--- src/rtl/tpu_reg_master.sv ---
// Register-bus initiator for the TPU register file: host commands are buffered in a FIFO
// and executed one at a time; TPUINT rising edges are counted and optionally auto-cleared.
module tpu_reg_master #(
  parameter int          FIFO_DEPTH   = 4,
  parameter int          RD_LATENCY   = 1,
  parameter int          IRQ_AUTOCLR  = 1,
  parameter logic [7:0]  INTFLAG_ADDR = 8'h02,
  parameter logic [7:0]  INTCLR_VALUE = 8'h00
) (
  input  logic       SYS_CLK,
  input  logic       RST,
  input  logic       cmd_valid,
  output logic       cmd_ready,
  input  logic       cmd_write,
  input  logic [7:0] cmd_addr,
  input  logic [7:0] cmd_wdata,
  output logic       rsp_valid,
  output logic [7:0] rsp_data,
  output logic [7:0] bus_addr,
  output logic [7:0] bus_wdata,
  output logic       bus_we,
  input  logic [7:0] bus_rdata,
  input  logic       TPUINT,
  output logic [7:0] irq_count,
  output logic       busy
);

  localparam int AW = (FIFO_DEPTH > 1) ? $clog2(FIFO_DEPTH) : 1;
  localparam bit AUTOCLR = (IRQ_AUTOCLR != 0);

  typedef enum logic [1:0] {IDLE, WR, RD_WAIT, IRQ_CLR} state_t;

  typedef struct packed {
    logic       write;
    logic [7:0] addr;
    logic [7:0] wdata;
  } cmd_t;

  cmd_t          fifo [FIFO_DEPTH];
  cmd_t          head;
  logic [AW-1:0] wr_ptr, rd_ptr;
  logic [AW:0]   count, count_nxt;
  logic          push, pop, start_irq, to_idle, rise;
  logic          tpuint_q, irq_pending;
  logic [1:0]    wait_cnt;
  state_t        state;

  assign head      = fifo[rd_ptr];
  assign push      = cmd_valid && cmd_ready;
  assign rise      = TPUINT && !tpuint_q;
  // Interrupt service has priority over queued commands, but only from IDLE.
  assign start_irq = (state == IDLE) && irq_pending;
  assign pop       = (state == IDLE) && !irq_pending && (count != '0);
  assign count_nxt = count + (AW+1)'(push) - (AW+1)'(pop);
  assign to_idle   = ((state == IDLE) && !start_irq && !pop) || (state == WR) ||
                     (state == IRQ_CLR) || ((state == RD_WAIT) && (wait_cnt == 2'd0));

  always_ff @(posedge SYS_CLK) begin
    if (push) fifo[wr_ptr] <= '{write: cmd_write, addr: cmd_addr, wdata: cmd_wdata};
  end

  always_ff @(posedge SYS_CLK) begin
    if (RST) begin
      state       <= IDLE;
      wr_ptr      <= '0;
      rd_ptr      <= '0;
      count       <= '0;
      cmd_ready   <= 1'b1;
      rsp_valid   <= 1'b0;
      rsp_data    <= '0;
      bus_addr    <= '0;
      bus_wdata   <= '0;
      bus_we      <= 1'b0;
      irq_count   <= '0;
      busy        <= 1'b0;
      tpuint_q    <= 1'b0;
      irq_pending <= 1'b0;
      wait_cnt    <= '0;
    end else begin
      tpuint_q <= TPUINT;
      if (rise) irq_count <= irq_count + 8'd1;
      // A new edge beats the clear issued in the same cycle, so it gets its own service.
      if (rise && AUTOCLR) irq_pending <= 1'b1;
      else if (start_irq)  irq_pending <= 1'b0;

      if (push) wr_ptr <= wr_ptr + AW'(1);
      if (pop)  rd_ptr <= rd_ptr + AW'(1);
      count     <= count_nxt;
      cmd_ready <= (count_nxt != (AW+1)'(FIFO_DEPTH));
      busy      <= !to_idle || (count_nxt != '0);
      rsp_valid <= 1'b0;

      case (state)
        IDLE: begin
          if (start_irq) begin
            bus_addr  <= INTFLAG_ADDR;
            bus_wdata <= INTCLR_VALUE;
            bus_we    <= 1'b1;
            state     <= IRQ_CLR;
          end else if (pop) begin
            bus_addr <= head.addr;
            if (head.write) begin
              bus_wdata <= head.wdata;
              bus_we    <= 1'b1;
              state     <= WR;
            end else begin
              bus_we   <= 1'b0;
              wait_cnt <= 2'(RD_LATENCY);
              state    <= RD_WAIT;
            end
          end else begin
            bus_we <= 1'b0;
          end
        end
        WR, IRQ_CLR: begin
          bus_we <= 1'b0;
          state  <= IDLE;
        end
        RD_WAIT: begin
          if (wait_cnt == 2'd0) begin
            rsp_data  <= bus_rdata;
            rsp_valid <= 1'b1;
            state     <= IDLE;
          end else begin
            wait_cnt <= wait_cnt - 2'd1;
          end
        end
        default: state <= IDLE;
      endcase
    end
  end

endmodule

--- config.mk ---
export PLATFORM = ihp-sg13g2
export DESIGN_NAME = tpu_reg_master
export DESIGN_NICKNAME = d
export VERILOG_FILES = /design/src/rtl/tpu_reg_master.sv
export SDC_FILE = /design/constraint.sdc
export NUM_CORES = 1
export LEC_CHECK = 0
export BUFFER_PORTS_ARGS = -buffer_cell sg13g2_buf_2
export CORE_UTILIZATION = 58
export CTS_CLUSTER_DIAMETER = 120
export CTS_CLUSTER_SIZE = 5
export DETAILED_ROUTE_END_ITERATION = 8
export GPL_TIMING_DRIVEN = 0
export HOLD_SLACK_MARGIN = 0.03
export PLACE_DENSITY = 0.93
export SLEW_MARGIN = 20
export SYNTH_ARGS = -nofsm -noshare
export SYNTH_HDL_FRONTEND = slang
export SYNTH_SLANG_ARGS = --single-unit
--- constraint.sdc ---
create_clock -name SYS_CLK -period 1.2 [get_ports SYS_CLK]
set_input_delay 0.06 -clock SYS_CLK [delete_from_list [all_inputs] [get_ports SYS_CLK]]
set_output_delay 0.06 -clock SYS_CLK [all_outputs]
set_load 0.01 [all_outputs]
# == Word-level counts from Yosys, hierarchy flattened ==
# Memories as Yosys holds them, arrays and structs flattened. A register that Yosys moved wholly into a read port is not among the register bits.
# Index checks and enable logic that the tools add are counted.
# totals
regBits,49
ramBits,68
input_bits,29
output_inout_bits,36
wordCells,92
mem_count,1
# mem_list
name,depth,word_bits,rd,rd_ports_with_merged_regs,write_ports,line_no,text
fifo,4,17,1,1,1,39,cmd_t fifo [FIFO_DEPTH];
# classes
n_addsub,6
n_eq_ne,10
muxes,26
n_bitwise,1
reduce_logical,33
# ops
op,n
two-way mux 8 bit,5
two-way mux 2 bit,10
nonzero test 2 bit,5
adder 8 x 1 -> 8 bit (second input constant),1
logical AND 1 bit,8
two-way mux 1 bit,8
inequality test 2 bit (second input constant),4
inequality test 3 bit (second input constant),2
one-hot mux 2 bit (3 select lines),1
AND reduction 2 bit,3
nonzero test 3 bit,2
zero test 1 bit,5
AND reduction 5 bit,1
adder 2 x 1 -> 2 bit (second input constant),2
equality test 2 bit (second input constant),2
zero test 2 bit,2
logical OR 1 bit,4
one-hot mux 2 bit (2 select lines),1
OR reduction 2 bit,2
adder 3 x 1 -> 3 bit,1
AND reduction 3 bit,1
subtractor 3 x 1 -> 3 bit,1
equality test 2 x 1 -> 1 bit (second input constant),1
inequality test 2 x 1 -> 1 bit (second input constant),1
3 further kinds,3

# == Logic depth before layout (Yosys ltp) ==
# Gate-level depths: netlist of run 1.
# logic_depth
word_depth,10
mapped_depth,8
depth_no_buf,5

# == Worst setup path before layout of run 1 ==
# No wires, ideal clock.
# synth_path
path_type,register to register
start,reg cmd_ready
end,mem fifo[1][9] (netlist name)
setup_ps,122
t_arrival_ps,926
t_required_ps,1078
slack_ps,153
path_stages_with_launch,8
n_path_buf,3
period_less_slack_ps,1047
path_cell_list,dfrbpq_1 and2_1 buf_2 nand2_1 nor2_1 buf_4 buf_8 mux2_1
# synth_between
elab_chain_len,3
# synth_lines
item,line_no,text
from (decl),13,"output logic cmd_ready,"
from (signal assigned),89,cmd_ready <= (count_nxt != (AW+1)'(FIFO_DEPTH));
logical AND 1 bit,49,assign push = cmd_valid && cmd_ready;
two-way mux 1 bit,59,"if (push) fifo[wr_ptr] <= '{write: cmd_write, addr: cmd_addr, wdata: cmd_wdata};"
two-way mux 1 bit (not written as such),59,
to (decl),39,
# No other way between the ends.

# == Worst setup path in the final report of run 1 ==
# layout_path
start,reg state[0]
end,reg bus_wdata[4]
# layout_between
elab_chain_len,5
word_cells_on_any_way,8
# layout_lines
item,line_no,text
from (decl),46,state_t state;
from (signal assigned),64,state <= IDLE;
from (signal assigned),99,state <= IRQ_CLR;
from (signal assigned),105,state <= WR;
zero test 2 bit (*),"52, 53, 93",
logical AND 1 bit (2 in series),53,assign pop = (state == IDLE) && !irq_pending && (count != '0);
nonzero test 2 bit (no line),--,
AND reduction 3 bit (no line),--,
to (signal assigned),103,bus_wdata <= head.wdata;
to (decl),20,"output logic [7:0] bus_wdata,"
# Every way passes the cells marked *; elsewhere a longest branch is shown, timed or not.
# A chain may end at the register's enable or synchronous reset.

==> results.md, run 1 <==
* Area delta synth->final at 34.3%
* Worst-skew pair later-pin latency at 0.44 ns
* Drc violations at 0
* Syn. warnings at 1
* Area contributors post-synth: dfrbpq_1 60%, mux2_1 13%, mux4_1 6.6%
* Tot Pwr at 0.0135 W
* I/O pin count at 65
* Max cap viols at 0
* Clk buf depth at 3
* Post-synthesis sequential area ratio at 0.597
* RSZ-0062 raised after global routing: true
* Violated checks: fanout limit, setup timing
* Mean area per synthesized cell at 24.1 um^2
* WP buf/inv at 3
* Clock skew at 0.0121 ns
* Final count of hold timing violations at 0
* Dominant cell type by area after synthesis: dfrbpq_1
* NetSw at 0.00320 W
* Via count at 4,509
* Share of post-route cells with drive strength above 1 at 0.264
* First-pass GRT wire length at 34.0 mm
* Die height at 165 um
* FMAX at 793 MHz
* Max-slew violation count at 0
* Crit path max-delay family: simple AND/OR/NAND/NOR gates
* Unique masters post-synth at 34
* Arrival @ worst endpoint at 1.55 ns
* Routability Congestion at 0.460
* IO buf count at 64
* Global route overflow at 0
* Sequential Power Share at 0.536
* Clock transition at path regs at 0.04 ns
* Critical-path maximum fanout at 8
* Max VDD drop at 10,800 uV
* Critical path class: flop to flop
* Cell Area, Synth at 0.00977 mm^2
* Final cell count without fillers at 713
* DP Cell Count at 605
* Max-fanout violation count at 1
* Detailed Routing Iterations Pass 1 at 5
* Req. time, crit path at 1.49 ns
* Antenna cells at 0
* CP cell instances: or3_1, buf_8, nor2_2, buf_1, and2_2, buf_8, nand2_2, a21oi_2
* Synth Register Bits at 119
* Comb pwr share at 0.214
* Pwr/cell area at 1030 mW/mm^2
* Final Core Density at 0.814
* Switching Share at 0.237
* Most common cell after layout, fill and taps aside: tiehi
* Initial antenna violation count at 0
* Vias/cell at 6.32
* CTS tree: done
* Yosys top cell area share at 0.597
* Die W at 165 um
* Final worst slack at -0.0610 ns
* Core ar. at 0.0161 mm^2
* Post-route ant nets at 0
* Site row count at 33
* Vias in the first global route at 4,496
* Post-Route WL at 24.6 mm
* CTS buffer count at 49
* Commonest non-fill, non-tap cells in the layout: 119 x tiehi, 114 x dfrbpq_1, 70 x buf_2
* Critical path startpoint category: flop
* Slowest CP cell: dfrbpq_2
* Clock power frac at 0.250
* Tap Count at 0
* Mapped Cells at 406
* Fin crit period at 1.26 ns
* Hold WC Path Type: input pin to flop
* CTS sink cnt at 119
* # nets final at 735
* Final setup vio count at 17
* Wire length per cell at 34.5 um
* Leakage power total at 316 nW
* Starting Density at 0.606
* Worst Max-Slew Pin Slew at 0.284 ns
* Crit path largest cell delay at 0.22 ns
* Hpwl dp at 12.6 mm
* H-tree depth at 5
* Die outline area at 0.0271 mm^2
* Max_slew headroom at 0.887
* Crit path top cell by count: buf_8
* Int Power at 0.0103 W
* Starting DRT DRC Count at 454
* GRT Util Overall at 0.114
* Period utilization at 1.05
* Outcome: finished with violations
* Largest net degree at the start of global routing at 17
* CP Capture Type: flop
* Clock root buffer master: buf_4
## per-stage QoR
| step | TNS [ns] | hold slack (ns) | instance area, um^2 | setup WS, ns |
|---|---|---|---|---|
| 5_1_grt | -1.29 | 0.159 | 13100 | -0.114 |
| 2_1_floorplan | 0 | 0.126 | 10600 | 0.153 |
| 4_1_cts | -0.0575 | 0.155 | 12900 | -0.0135 |
| 6_report | -0.410 | 0.170 | 13100 | -0.0610 |
| 3_3_place_gp | 0 | 0.214 | 11200 | 0.0144 |
| 3_5_place_dp | -8.10 | 0.219 | 11300 | -0.251 |
## per-layer routing
metal	vias to the layer above	track usage	routed length [um]
Metal1	2027	-	-
Metal2	2188	0.311	13000
Metal3	292	0.150	9270
Metal4	2	0.0131	2390
Metal5	-	0	1
## synthesized netlist by cell type
library cell and n:
buf_4 4, a221oi_1 2, buf_1 7, and3_1 1, xnor2_1 8, dfrbpq_1 119, a21oi_1 30, tiehi 1
nor3_2 3, inv_1 5, o21ai_1 5, and2_1 6, nor2_1 22, and4_1 2, nor2_2 1, buf_8 8
nor3_1 7, nand3_1 9, nor4_1 3, nand2_1 38, buf_16 1, mux4_1 17, or2_1 1, nor2b_1 1
nand4_1 1, and4_2 1, nand2b_1 7, xor2_1 7, nor4_2 1, mux2_1 68, nor2b_2 2, nand2_2 10
or3_1 2, buf_2 6
## power groups by stage
stage                     clock network (W)  registers (W)  logic (W)
after floorplan                           0        0.00707    0.00164
after global placement                    0        0.00711    0.00210
after detailed placement                  0        0.00717    0.00225
after CTS                           0.00324        0.00715    0.00250
after global routing                0.00355        0.00729    0.00306
final                               0.00337        0.00723    0.00288
## logic make-up after synthesis
kind of cell | after synthesis | share of synthesized area
other cells | 1 | 0.000743
flops | 119 | 0.597
mux | 85 | 0.193
simple gates | 118 | 0.108
buf+inv | 31 | 0.0435
compound gates | 37 | 0.0355
xor+xnor | 15 | 0.0223
## state kept, by name (all words and copies together), names as in the netlist, named ones only
register,cells
wait_cnt,2
count,3
rsp_valid,1
irq_count,8
rd_ptr,2
bus_wdata,8
irq_pending,1
bus_addr,8
rsp_data,8
busy,1
tpuint_q,1
cmd_ready,1
bus_we,1
wr_ptr,2
state,2
fifo,68
## final cells by class
type,instances,area [um^2]
flip-flops and latches,119,5840
multi-input cells,255,3620
fillers,479,2990
repair buffers,133,1480
tie cells,119,864
clock buffers,49,856
plain buffers,24,390
clock inverters,9,49.0
inverters,5,27.2
## timing repair
item,4_1_cts,5_1_grt
endpoints found under the hold margin,87,0
resized for setup,29,28
endpoints found under the setup margin,51,64
setup buffers,7,19
pin swaps,3,7
cloned,0,0
hold buffers,28,0
## worst reg2reg max path, delay by kind of cell, from the launching register on
| family | cells | stage delay, ns |
|---|---|---|
| and+or+nand+nor | 4 | 0.52 |
| buffers and inverters | 3 | 0.31 |
| DFF | 1 | 0.22 |
| AOI/OAI and AO/OA | 1 | 0.07 |
## final timing paths
path          startpoint           end  slack, ns  cells past startpoint
max             state[0]  bus_wdata[4]      -0.06                      8
min                  RST      count[2]       0.17                      3
max reg2reg     state[0]  bus_wdata[4]      -0.06                      8
min reg2reg  rsp_data[2]   rsp_data[2]       0.30                      2
(Power assumes the default switching activity.)
==> inputs of run 2 (changes only) <==
SKIP_CTS_REPAIR_TIMING = 1   (was unset)
==> run 2 against run 1 <==
The flow still finishes with violations (fanout limit, setup timing). Setup slack better by 0.011 ns. Combinational power down 3%. Die area unchanged. Register-to-register slack about the same. Count of clock-buffer cells in the layout unchanged. Largest power group unchanged.
==> results.md, run 2 (synthesized netlist as in run 1, its figures left out) <==
* Hold WC Path Type: input pin to flop
* Tap Count at 0 (unchanged)
* Max-fanout violation count at 1 (unchanged)
* Crit path max-delay family: buffers and inverters
* Arrival @ worst endpoint at 1.56 ns (about the same)
* Worst Max-Slew Pin Slew at 0.293 ns (+0.00944 ns)
* Post-route ant nets at 0 (unchanged)
* Area delta synth->final at 34.0%
* Hpwl dp at 12.6 mm (unchanged)
* Worst-case reg-to-reg path depth at 6 (-2)
* CP Depth at 6 (-2)
* RSZ-0062 raised after global routing: true
* # nets final at 740 (+0.68%)
* Largest net degree at the start of global routing at 17 (unchanged)
* Wire length per cell at 32.4 um (-6.2%)
* Crit path top cell by count: buf_4
* Slowest CP cell: dfrbpq_2
* Crit path largest cell delay at 0.23 ns (about the same)
* Metal4 GRT Util at 0.00690 (-0.00623)
* Period utilization at 1.04 (-0.00925)
* CTS sink cnt at 119 (unchanged)
* CP Capture Type: flop
* Drc violations at 0 (unchanged)
* Clock root buffer master: buf_4
* Vias in the first global route at 4,136 (-8.0%)
* Starting DRT DRC Count at 437 (-3.7%)
* CTS tree: done
* Layout fillers at 470 (-1.9%)
* Fin crit period at 1.25 ns (-0.0111 ns)
* Post-DP Area at 0.0113 mm^2 (unchanged)
* Share of post-route cells with drive strength above 1 at 0.240 (-0.0241)
* H-tree depth at 5 (unchanged)
* Leakage power total at 319 nW (+0.91%)
* First-pass GRT wire length at 29.5 mm (-13%)
* Critical-path maximum fanout at 8 (unchanged)
* Final cell count without fillers at 718 (+0.70%)
* Via count at 4,428 (-1.8%)
* Max_slew headroom at 0.883 (-0.00376)
* Core ar. at 0.0161 mm^2 (unchanged)
* Post-Route WL at 23.3 mm (-5.5%)
* Final setup vio count at 14 (-3)
* Final worst slack at -0.0499 ns (+0.0111 ns)
* Die W at 165 um (unchanged)
* Critical path class: flop to flop
* GRT busiest layer: Metal2
* Post-route cell area at 0.0131 mm^2 (-0.21%)
* Pwr/cell area at 1020 mW/mm^2 (-1.2%)
* Max cap viols at 0 (unchanged)
* Clock transition at path regs at 0.05 ns (about the same)
* Commonest non-fill, non-tap cells in the layout: 119 x tiehi, 115 x dfrbpq_1, 68 x buf_2, 68 x mux2_1, 42 x buf_1
* Antenna cells at 0 (unchanged)
* Setup slack at placement at -0.251 ns (unchanged)
* Metal3 GRT Util at 0.133 (-0.0169)
* DP Cell Count at 605 (unchanged)
* Max reg flops at 68 (unchanged)
* Detailed Routing Iterations Pass 1 at 5 (unchanged)
* Violated checks: fanout limit, setup timing
* Outcome: finished with violations
* Site row count at 33 (unchanged)
* Clock skew at 0.0174 ns (+0.00531 ns)
* CTS buffer count at 49 (unchanged)
* WP buf/inv at 4 (+1)
* Die height at 165 um (unchanged)
* Starting Density at 0.606 (unchanged)
* Max-slew violation count at 0 (unchanged)
* Critical path startpoint category: flop
* Die outline area at 0.0271 mm^2 (unchanged)
* Worst-skew pair later-pin latency at 0.44 ns (about the same)
* GRT Util Overall at 0.0981 (-0.0155)
* Global route overflow at 0 (unchanged)
* Largest register by flop count: fifo
* IO buf count at 64 (unchanged)
* Req. time, crit path at 1.51 ns (+0.02 ns)
* Vias/cell at 6.17 (-2.5%)
* Initial antenna violation count at 0 (unchanged)
* FMAX at 800 MHz (+0.89%)
* I/O pin count at 65 (unchanged)
* CP cell instances: inv_1, nor3_1, buf_4, buf_2, buf_4, mux2_1
* Clk buf depth at 3 (unchanged)
* Routability Congestion at 0.460 (unchanged)
* Final count of hold timing violations at 0 (unchanged)
* Most common cell after layout, fill and taps aside: tiehi
* Max VDD drop at 15,900 uV (+47%)
* GR Util Metal2 at 0.268 (-0.0424)
* Hold path depth at 3 (unchanged)
==> run 2: metal layers <==
| metal | up-vias | share of wire | wire (um) |
|---|---|---|---|
| Metal1 | 2035 | - | - |
| Metal3 | 252 | 0.37 | 8540 |
| Metal4 | 4 | 0.087 | 2030 |
| Metal2 | 2137 | 0.54 | 12700 |
| Metal5 | - | 0.0016 | 38 |
==> run 2: final timing paths <==
check                                  from          end  slack, ns
worst min-delay path                    RST     count[2]       0.16
worst max register to register    wr_ptr[1]   fifo[2][4]      -0.05
worst min register to register  rsp_data[2]  rsp_data[2]       0.30
worst max-delay path              wr_ptr[1]   fifo[2][4]      -0.05
==> run 2: layout make-up <==
class / instances / area, um^2 / area share
timing repair buffer: 137 / 1490 / 0.114
tie: 119 / 864 / 0.0660
sequential: 119 / 5840 / 0.446
inverter: 5 / 27.2 / 0.00208
multi-input combinational: 255 / 3540 / 0.271
clock inverter: 9 / 49.0 / 0.00374
clock buffer: 49 / 856 / 0.0654
buffer: 25 / 423 / 0.0323
==> run 2: metrics by stage <==
stage          power, W   util  hold WS [ns]  setup TNS, ns
6_report         0.0133  0.813         0.160         -0.411
5_1_grt          0.0137  0.813         0.145          -1.99
4_1_cts          0.0127  0.759        -0.218         -10.01
3_5_place_dp    0.00942  0.703         0.219          -8.10
3_3_place_gp    0.00921  0.696         0.214              0
2_1_floorplan   0.00872      -         0.126              0
==> run 2: worst reg2reg max path: stages, from the launching register on <==
cell and delay [ns]:
dfrbpq_2 0.23, inv_1 0.09, nor3_1 0.19, buf_4 0.16, buf_2 0.11, buf_4 0.16
mux2_1 0.19
==> run 2: power breakdown <==
part	switching, W	internal (W)
logic	0.00126	0.00152
clock network	0.00133	0.00200
registers	0.000453	0.00674
